File: config.mk
export PLATFORM = asap7
export DESIGN_NAME = multdiv_sequencer_flat
export DESIGN_NICKNAME = d
export VERILOG_FILES = /design/src/rtl/multdiv_sequencer_if.sv /design/src/rtl/multdiv_sequencer.sv /design/src/flat_wrapper.sv
export SDC_FILE = /design/constraint.sdc
export NUM_CORES = 1
export LEC_CHECK = 0
export ABC_CLOCK_PERIOD_IN_PS = 422
export BUFFER_PORTS_ARGS = -buffer_cell BUFx2_ASAP7_75t_R
export CAP_MARGIN = 25
export CELL_PAD_IN_SITES_DETAIL_PLACEMENT = 1
export CELL_PAD_IN_SITES_GLOBAL_PLACEMENT = 2
export CORE_UTILIZATION = 34
export CORNER = BC
export DETAILED_ROUTE_END_ITERATION = 12
export PLACE_DENSITY = 0.93
export SLEW_MARGIN = 20
export SYNTH_ARGS = -nofsm -noshare
export SYNTH_HDL_FRONTEND = slang
export SYNTH_SLANG_ARGS = --single-unit
File: constraint.sdc
# times in ps, capacitances in fF
create_clock -name clk -period 422 [get_ports clk]
set_input_delay 84.4 -clock clk [delete_from_list [all_inputs] [get_ports clk]]
set_output_delay 84.4 -clock clk [all_outputs]
set_load 5 [all_outputs]
File: src/rtl/multdiv_sequencer_if.sv
// multdiv_sequencer_if
//   Handshake bundle between the execute stage / iterative mul-div datapath
//   and the multdiv_sequencer control FSM.
//   master : execute/datapath side - drives start pulses and datapath flags,
//            receives enables, iteration index and completion status.
//   slave  : sequencer side - the mirror image.
//   Signals:
//     ctrl_mult, ctrl_div   single-cycle start pulses
//     divisor_zero          divisor operand == 0 (valid with ctrl_div)
//     mult_ovf              64-to-32 product overflow (valid in last RUN cycle)
//     load_en, step_en      datapath register enables
//     op_div                1 = divide, 0 = multiply
//     iter_count [CW]       current iteration index
//     busy                  operation in LOAD/RUN
//     data_ready            one-cycle completion pulse
//     data_exception        divide-by-zero / multiply overflow, with data_ready
interface multdiv_sequencer_if #(
  parameter int CW = 6
);
  logic          ctrl_mult;
  logic          ctrl_div;
  logic          divisor_zero;
  logic          mult_ovf;
  logic          load_en;
  logic          step_en;
  logic          op_div;
  logic [CW-1:0] iter_count;
  logic          busy;
  logic          data_ready;
  logic          data_exception;

  modport master (
    output ctrl_mult, ctrl_div, divisor_zero, mult_ovf,
    input  load_en, step_en, op_div, iter_count, busy, data_ready, data_exception
  );

  modport slave (
    input  ctrl_mult, ctrl_div, divisor_zero, mult_ovf,
    output load_en, step_en, op_div, iter_count, busy, data_ready, data_exception
  );
endinterface

File: src/rtl/multdiv_sequencer.sv
// multdiv_sequencer
//   Control FSM for the iterative multiply/divide datapath. Accepts start
//   pulses, sequences LOAD -> RUN (ITER steps) -> DONE, counts iterations and
//   reports completion plus divide-by-zero / multiply-overflow exceptions.
//   Ports:
//     clk    system clock, rising edge
//     reset  asynchronous, active-high; clears all state
//     bus    multdiv_sequencer_if slave modport (see interface header)
//   Parameters:
//     ITER   iterations per operation (2..64)
//     CW     width of iter_count, 2**CW > ITER
//   Every output is decoded from state flops or is a flop itself; inputs never
//   reach outputs combinationally.
module multdiv_sequencer #(
  parameter int ITER = 32,
  parameter int CW   = 6
) (
  input  logic                 clk,
  input  logic                 reset,
  multdiv_sequencer_if.slave   bus
);

  typedef enum logic [1:0] {
    IDLE = 2'd0,
    LOAD = 2'd1,
    RUN  = 2'd2,
    DONE = 2'd3
  } state_t;

  localparam logic [CW-1:0] LAST_ITER = CW'(ITER - 1);

  state_t        state;
  state_t        state_nxt;
  logic [CW-1:0] iter_count_q;
  logic          op_div_q;
  logic          exc_q;
  logic          start;
  logic          last_iter;

  always_comb begin
    start     = bus.ctrl_mult | bus.ctrl_div;
    last_iter = (iter_count_q == LAST_ITER);
  end

  // A start pulse is honoured in every state: from IDLE/DONE it begins a new
  // operation, from LOAD/RUN it aborts the current one.
  always_comb begin
    state_nxt = state;
    if (start) begin
      state_nxt = LOAD;
    end else begin
      case (state)
        IDLE:    state_nxt = IDLE;
        LOAD:    state_nxt = exc_q ? DONE : RUN;
        RUN:     state_nxt = last_iter ? DONE : RUN;
        DONE:    state_nxt = IDLE;
        default: state_nxt = IDLE;
      endcase
    end
  end

  always_ff @(posedge clk or posedge reset) begin
    if (reset) begin
      state <= IDLE;
    end else begin
      state <= state_nxt;
    end
  end

  // The exception flag is rewritten on every acceptance. divisor_zero is only
  // meaningful at acceptance, so loading it here both clears the flag for a
  // multiply and marks the LOAD -> DONE short-cut for a divide by zero.
  always_ff @(posedge clk or posedge reset) begin
    if (reset) begin
      iter_count_q <= '0;
      op_div_q     <= 1'b0;
      exc_q        <= 1'b0;
    end else if (start) begin
      iter_count_q <= '0;
      op_div_q     <= bus.ctrl_div & ~bus.ctrl_mult;
      exc_q        <= bus.ctrl_div & ~bus.ctrl_mult & bus.divisor_zero;
    end else if (state == RUN) begin
      if (!last_iter) begin
        iter_count_q <= iter_count_q + CW'(1);
      end else if (!op_div_q) begin
        exc_q <= bus.mult_ovf;
      end
    end
  end

  always_comb begin
    bus.load_en        = (state == LOAD);
    bus.step_en        = (state == RUN);
    bus.busy           = (state == LOAD) || (state == RUN);
    bus.data_ready     = (state == DONE);
    bus.data_exception = (state == DONE) && exc_q;
    bus.op_div         = op_div_q;
    bus.iter_count     = iter_count_q;
  end

endmodule

File: src/flat_wrapper.sv
// flat-port wrapper written by rule: the top's interface ports become plain ports
module multdiv_sequencer_flat 
#(
  parameter int ITER = 32,
  parameter int CW   = 6
)
  (clk, reset, bus_ctrl_mult, bus_ctrl_div, bus_divisor_zero, bus_mult_ovf, bus_load_en, bus_step_en, bus_op_div, bus_iter_count, bus_busy, bus_data_ready, bus_data_exception);
  multdiv_sequencer_if #(.CW(CW)) bus_i ();
  input  logic clk;
  input  logic reset;
  input wire logic [$bits(bus_i.ctrl_mult)-1:0] bus_ctrl_mult;
  input wire logic [$bits(bus_i.ctrl_div)-1:0] bus_ctrl_div;
  input wire logic [$bits(bus_i.divisor_zero)-1:0] bus_divisor_zero;
  input wire logic [$bits(bus_i.mult_ovf)-1:0] bus_mult_ovf;
  output wire logic [$bits(bus_i.load_en)-1:0] bus_load_en;
  output wire logic [$bits(bus_i.step_en)-1:0] bus_step_en;
  output wire logic [$bits(bus_i.op_div)-1:0] bus_op_div;
  output wire logic [$bits(bus_i.iter_count)-1:0] bus_iter_count;
  output wire logic [$bits(bus_i.busy)-1:0] bus_busy;
  output wire logic [$bits(bus_i.data_ready)-1:0] bus_data_ready;
  output wire logic [$bits(bus_i.data_exception)-1:0] bus_data_exception;
  assign bus_i.ctrl_mult = bus_ctrl_mult;
  assign bus_i.ctrl_div = bus_ctrl_div;
  assign bus_i.divisor_zero = bus_divisor_zero;
  assign bus_i.mult_ovf = bus_mult_ovf;
  assign bus_load_en = bus_i.load_en;
  assign bus_step_en = bus_i.step_en;
  assign bus_op_div = bus_i.op_div;
  assign bus_iter_count = bus_i.iter_count;
  assign bus_busy = bus_i.busy;
  assign bus_data_ready = bus_i.data_ready;
  assign bus_data_exception = bus_i.data_exception;
  multdiv_sequencer #(.ITER(ITER), .CW(CW)) u_core (.clk(clk), .reset(reset), .bus(bus_i));
endmodule
==> reports/results.tsv, run 1 <==
stage	metric	value	unit
timing	max-slew violation count	0	
synthesis	Synth Register Bits	10	
floorplanning	boundary pin count	18	
route	routed len/inst	1.437	um
global_route	first-pass GRT wire length	305	um
route	drt pass-1 iters	2	
clock_tree	cts hold-fix bufs	0	
layout	fin nets	99	
clock_tree	count of cells resized by post-cts repair	0	
placement	DP HPWL	150	um
timing	Fmax achieved	3893	MHz
route	antenna-violating nets left	0	
layout	Antenna Cells	0	
placement	gp weighted congestion	0.4827	
placement	pre-CTS setup slack	198.9	ps
synthesis	Yosys cell types	22	
worst_setup_path	Crit path largest cell delay	48	ps
layout	Non-Filler Instances	126	
timing	final setup fails	0	
worst_setup_path	worst path bufs/invs	3	
worst_setup_path	Worst Path Max Fanout	7	
clock_tree	total CTS buffers	3	
layout	Area growth syn-to-layout	36.45	%
timing	final worst slack	165.1	ps
worst_setup_path	CP Capture Type	output pin	
clock_tree	Post-CTS Setup Bufs	0	
floorplanning	FP Rows	17	
global_route	largest net degree at the start of global routing	11	
layout	final core utilization	50.65	%
floorplanning	Core Region	22.31	sq um
placement	Placed Cells	122	
clock_tree	CTS root buffer	BUFx2	
placement	port bufs	17	
pwr	Lkg Pwr	5.314	nW
worst_setup_path	slowest cell on the critical path	DFFASRHQNx1	
synthesis	sequential area share after synthesis	45.77	%
clock_tree	clk buf depth	2	
worst_setup_path	Critical Path Start Type	flop	
route	vias per cell	5.230	
floorplanning	die width	6.935	um
synthesis	adder-cell share of the synthesized area	0	%
synthesis	Simple-Gate Fraction of Synth Area	29.05	%
clock_tree	H-tree levels	1	
clock_tree	clk sinks	10	
worst_setup_path	CP Data Arrival Time	172	ps
worst_setup_path	crit path cell chain	INVx1 > NAND2x2 > INVx2 > OR2x2 > BUFx2	
timing	final hold slack	53.22	ps
outcome	status	completed	
pwr	peak supply drop	1801	uV
timing	Final period util	60.87	%
timing	Max-slew headroom	80.67	%
layout	Fillers	162	
route	Post-Route WL	181	um
pwr	PwrDens	6086	nW/um^2
synthesis	Syn Area/Cell	0.1336	sq um
worst_setup_path	CP delay by family, top	buffers and inverters	
clock_tree	CTS tree	built	
floorplanning	die area	48.09	sq um
synthesis	XOR/XNOR Fraction of Synth Area	0	%
floorplanning	Die Ht	6.935	um
timing	Final min period	256.9	ps
synthesis	Synth warnings	1	
global_route	GRT Residual Overflow	0	
clock_tree	Clock Latency Late Sink	29	ps
timing	setup tns final	0	ps
synthesis	main combinational cell family by area after synthesis	simple AND/OR/NAND/NOR gates	
layout	register area	3.791	sq um
synthesis	post-synthesis compound-gate area fraction	16.37	%
placement	dpl cell area	10.91	sq um
hold_path	Hold Path Class	flop to flop	
clock_tree	Clock transition at path regs	15	ps
timing	RSZ-0062 raised after global routing	false	
run	Max Cap Viol	0	
floorplanning	initial cell density of the core	37.12	%
pwr	total power	68.77	uW
layout	multi-input logic area	3.762	sq um
timing	final clock skew	1.853	ps
layout	fraction of layout cells with a size suffix above 1	42.39	%
worst_setup_path	WS Path Type	flop to output pin	
global_route	GR Util All Layers	4.906	%
route	# DRC	0	
timing	final hold vios	0	
synthesis	cell count after synthesis	62	
route	Vias	659	
synthesis	Post-Syn Area	8.281	sq um
global_route	vias in the first global route	692	
timing	slew of the pin with the lowest slew margin	61.86	ps
worst_setup_path	Worst Path Required	338	ps
layout	final instance area	11.30	sq um
route	1st-iter DRT viols	9	
area by class of cell:
cell class / instances / area share, %
multi-input cells: 36 / 33.29
inverters: 15 / 6.065
tie cells: 10 / 3.871
flip-flops and latches: 10 / 33.55
repair buffers: 17 / 10.97
well taps: 34 / 8.774
clock buffers: 4 / 3.484
report_power, final:
| group | total (mW) | internal, mW | switching, mW |
|---|---|---|---|
| Sequential | 0.0240 | 0.0229 | 0.00104 |
| Clock | 0.0328 | 0.0201 | 0.0127 |
| Combinational | 0.0120 | 0.00434 | 0.00766 |
worst paths after layout:
| kind | end | startpoint | cells past startpoint | slack (ps) |
|---|---|---|---|---|
| max | bus_busy | u_core.state[1]$_DFF_PP0_ | 5 | 165 |
| min | u_core.state[0]$_DFF_PP0_ | u_core.exc_q$_DFFE_PP0P_ | 3 | 53 |
| max reg2reg | u_core.exc_q$_DFFE_PP0P_ | u_core.bus.iter_count[0]$_DFFE_PP0P_ | 4 | 256 |
| min reg2reg | u_core.state[0]$_DFF_PP0_ | u_core.exc_q$_DFFE_PP0P_ | 3 | 53 |
| max in group asynchronous | u_core.state[1]$_DFF_PP0_ | reset | 2 | 344 |
| min in group asynchronous | u_core.state[0]$_DFF_PP0_ | reset | 2 | 67 |
placed cells by master, fill, tap and decap left out:
| master | n |
|---|---|
| AO21x1 | 2 |
| AO32x2 | 1 |
| BUFx2 | 20 |
| AOI211x1 | 1 |
| OR4x2 | 2 |
| AND2x2 | 3 |
| OA211x2 | 3 |
| AND3x1 | 4 |
| NAND2x2 | 1 |
| OR3x1 | 4 |
| BUFx8 | 1 |
| NAND2x1 | 2 |
| OR2x2 | 3 |
| DFFASRHQNx1 | 10 |
| OR3x2 | 1 |
| NOR2x1 | 3 |
| OAI21x1 | 1 |
| NOR3x1 | 1 |
| INVx1 | 13 |
| TIEHIx1 | 10 |
| OA21x2 | 2 |
| AOI221x1 | 1 |
| INVx2 | 2 |
| AND4x1 | 1 |
worst reg2reg max path, delay by kind of cell, from the launching register on:
kind	cells	stage delay, ps
compound gates	1	22
flops	1	50
simple gates	3	82
cells by family (layout without fill, tap and decap cells):
| family | after synthesis | count (layout) |
|---|---|---|
| AND/OR/NAND/NOR | 25 | 25 |
| buffers and inverters | 15 | 36 |
| AO/OA/AOI/OAI | 11 | 11 |
| flip-flops | 10 | 10 |
| other | 1 | 10 |
flip-flops by register name, indices dropped and copies added (netlist names):
register and flops:
u_core.bus.op_div 1, u_core.state 2, u_core.exc_q 1, u_core.bus.iter_count 6
per-layer routing:
metal  routed length (um)  up-vias  global-route usage, %  part of all wire (%)
M3                     87       29                  9.232                    48
M7                      0        -                      0                     0
M4                     11       14                  1.801                   6.1
M2                     71      362                  10.64                    39
M1                      -      254                      -                     -
M6                      0        0                      0                     0
M5                     10        0                  2.364                   5.5
synthesized netlist by cell type, drive strengths merged:
library cell | number | share of area, %
AOI211 | 1 | 2.1
NAND2 | 3 | 3.9
OA21 | 2 | 2.5
OR4 | 2 | 2.8
AND3 | 4 | 4.2
AO32 | 1 | 1.6
OR2 | 3 | 3.2
OR3 | 5 | 5.5
AOI221 | 1 | 2.5
AND4 | 1 | 1.2
TIEHI | 1 | 0.53
AND2 | 3 | 3.2
AO21 | 2 | 2.1
OA211 | 3 | 4.2
OAI21 | 1 | 1.4
NOR2 | 3 | 3.2
DFFASRHQN | 10 | 46
NOR3 | 1 | 1.9
INV | 15 | 8.3
(Power assumes the default switching activity.)
==> inputs of run 2 (changes only) <==
Settings changed: ABC_AREA set to 1, ABC_CLOCK_PERIOD_IN_PS 422 to 260, CORE_UTILIZATION 34 to 33, PLACE_DENSITY 0.93 to 0.89.
Clock period 422 ps to 260 ps, I/O delays scaled along.
==> reports/results.tsv, run 2 <==
stage	metric	value	unit
outcome	status	completed	
layout	commonest non-fill, non-tap cell in the layout	BUFx2	
clock_tree	cts hold-fix bufs	0	
timing	final hold vios	0	
synthesis	Synth warnings	1	
placement	DP HPWL	149.9	um
clock_tree	CTS root buffer	BUFx2	
worst_setup_path	Critical path origin	u_core.state[1]$_DFF_PP0_	
timing	max-slew violation count	0	
floorplanning	FP Rows	19	
global_route	first-pass GRT wire length	307	um
synthesis	Synth Register Bits	10	
worst_setup_path	Worst Path Required	208	ps
clock_tree	clk sinks	10	
timing	Fmax achieved	5078	MHz
floorplanning	die area	55.23	sq um
clock_tree	count of cells resized by post-cts repair	0	
placement	port bufs	17	
route	DR WL M3	95	um
worst_setup_path	Worst Path Max Fanout	5	
worst_setup_path	R2R Path End	u_core.exc_q$_DFFE_PP0P_	
worst_setup_path	Register-to-Register Path Depth	6	
pwr	total power	98.29	uW
clock_tree	Clock transition at path regs	14	ps
global_route	vias in the first global route	705	
layout	Antenna Cells	0	
global_route	GR Util All Layers	4.407	%
timing	final clock skew	2.196	ps
worst_setup_path	slowest cell on the critical path	DFFASRHQNx1	
route	Post-Route WL	177	um
route	antenna-violating nets left	0	
worst_setup_path	CP Data Arrival Time	145	ps
synthesis	Yosys cell types	21	
synthesis	Area contributors post-synth	DFFASRHQNx1 39%, OAI21x1 9.6%, INVx1 7.2%	
floorplanning	initial cell density of the core	35.16	%
synthesis	sequential area share after synthesis	38.92	%
worst_setup_path	Levels on crit path	4	
layout	most frequent cells in the layout	20 x BUFx2, 16 x INVx1, 10 x DFFASRHQNx1, 10 x TIEHIx1	
clock_tree	Clock Latency Late Sink	29	ps
worst_setup_path	crit path cell chain	INVx1 > AND2x4 > OR2x2 > BUFx2	
hold_path	Hold Path Class	input pin to asynchronous set/reset pin	
pwr	sw power	35.91	uW
route	Vias	659	
clock_tree	H-tree levels	1	
pwr	Pint	62.38	uW
layout	fraction of layout cells with a size suffix above 1	37.62	%
floorplanning	boundary pin count	18	
timing	slew of the pin with the lowest slew margin	86.40	ps
route	# DRC	0	
worst_setup_path	Critical Path Start Type	flop	
route	routed len/inst	1.273	um
synthesis	Syn Area/Cell	0.1334	sq um
timing	final hold slack	35.38	ps
global_route	GRT Residual Overflow	0	
worst_setup_path	WS Path Type	flop to output pin	
synthesis	proportion of netlist area held by the largest area contributor	38.92	%
pwr	switching part of the total	36.53	%
pwr	PwrDens	7794	nW/um^2
clock_tree	clk buf depth	2	
route	M4 routed WL	7	um
timing	Final min period	196.9	ps
pwr	sequential share of power	40.0	%
worst_setup_path	Crit path largest cell delay	44	ps
clock_tree	Post-CTS Setup Bufs	0	
pwr	Lkg Pwr	5.845	nW
floorplanning	die width	7.432	um
synthesis	Post-Syn Area	9.739	sq um
route	vias per cell	4.741	
synthesis	commonest cells in the netlist	16 x INVx1, 10 x DFFASRHQNx1, 8 x NOR2x1, 8 x OAI21x1, 4 x AND2x2	
layout	fin nets	109	
route	1st-iter DRT viols	2	
worst_setup_path	worst path bufs/invs	2	
global_route	largest net degree at the start of global routing	14	
synthesis	cell count after synthesis	73	
synthesis	async set or reset register ratio after synthesis	100.0	%
timing	Max-slew headroom	73.00	%
worst_setup_path	CP delay by family, top	flip-flops	
worst_setup_path	R2R setup slack	87	ps
worst_setup_path	Setup crit end	bus_busy	
placement	gp weighted congestion	0.4591	
route	M2 WL	62	um
run	Max Cap Viol	0	
worst_setup_path	Critical R2R Launch	u_core.bus.iter_count[0]$_DFFE_PP0P_	
floorplanning	Die Ht	7.432	um
timing	setup tns final	0	ps
layout	Largest register FFs	6	
clock_tree	CTS tree	built	
timing	final setup fails	0	
clock_tree	total CTS buffers	3	
pwr	Gate power share	25.1	%
synthesis	top-count cell post-synth	INVx1	
floorplanning	Core Region	27.70	sq um
route	drt pass-1 iters	2	
pwr	clock share of power	34.8	%
pwr	peak supply drop	3138	uV
timing	Final period util	75.75	%
worst_setup_path	CP Capture Type	output pin	
timing	RSZ-0062 raised after global routing	false	
synthesis	Synth Flop Type	DFFASRHQNx1	
layout	Area growth syn-to-layout	29.50	%
synthesis	cell accounting for the most synthesized area	DFFASRHQNx1	
run 2: area by class of cell:
| cell class | count | area, sq um |
|---|---|---|
| well taps | 38 | 1.108 |
| tie cells | 10 | 0.4374 |
| inverters | 18 | 0.8165 |
| fillers | 207 | 15.09 |
| repair buffers | 17 | 1.239 |
| clock buffers | 3 | 0.2187 |
| multi-input cells | 43 | 5.001 |
| flip-flops and latches | 10 | 3.791 |
run 2: kinds of logic after synthesis:
kind of cell | share of synthesized area, %
and+or+nand+nor | 32.78
other | 0.4491
AOI/OAI and AO/OA | 18.56
DFF | 38.92
buffers and inverters | 9.281
run 2: layer usage:
metal,share of wire (%),vias to the layer above,global-route usage (%)
M2,35,357,8.361
M4,4.0,11,0.9420
M3,54,25,9.287
M7,0,-,0
M5,6.8,0,2.882
M1,-,266,-
M6,0,0,0
run 2: worst min-delay path by stage:
stage | from | endpoint | slack (ps)
6_report | reset | u_core.bus.iter_count[0]$_DFFE_PP0P_ | 35
4_1_cts | reset | u_core.bus.iter_count[0]$_DFFE_PP0P_ | 35
3_3_place_gp | u_core.bus.iter_count[2]$_DFFE_PP0P_ | u_core.bus.iter_count[2]$_DFFE_PP0P_ | 44
5_1_grt | reset | u_core.bus.iter_count[0]$_DFFE_PP0P_ | 36
3_5_place_dp | u_core.bus.iter_count[2]$_DFFE_PP0P_ | u_core.bus.iter_count[2]$_DFFE_PP0P_ | 44
2_1_floorplan | u_core.bus.iter_count[2]$_DFFE_PP0P_ | u_core.bus.iter_count[2]$_DFFE_PP0P_ | 42
run 2: power groups by stage:
stage / combinational [mW] / sequential [mW] / clock [mW]
4_1_cts: 0.0250 / 0.0394 / 0.0353
2_1_floorplan: 0.0191 / 0.0402 / 0
3_3_place_gp: 0.0246 / 0.0402 / 0
5_1_grt: 0.0262 / 0.0394 / 0.0365
3_5_place_dp: 0.0250 / 0.0403 / 0
6_report: 0.0247 / 0.0393 / 0.0342
run 2: metrics by stage:
step / util (%) / instance area, sq um / worst slack, ps / std cells
3_3_place_gp: 44.74 / 12.39 / 78.32 / 136
5_1_grt: 45.53 / 12.61 / 57.60 / 139
6_report: 45.53 / 12.61 / 63.06 / 139
3_5_place_dp: 44.74 / 12.39 / 75.92 / 136
2_1_floorplan: - / 10.13 / 100.0 / 82
4_1_cts: 45.53 / 12.61 / 61.59 / 139
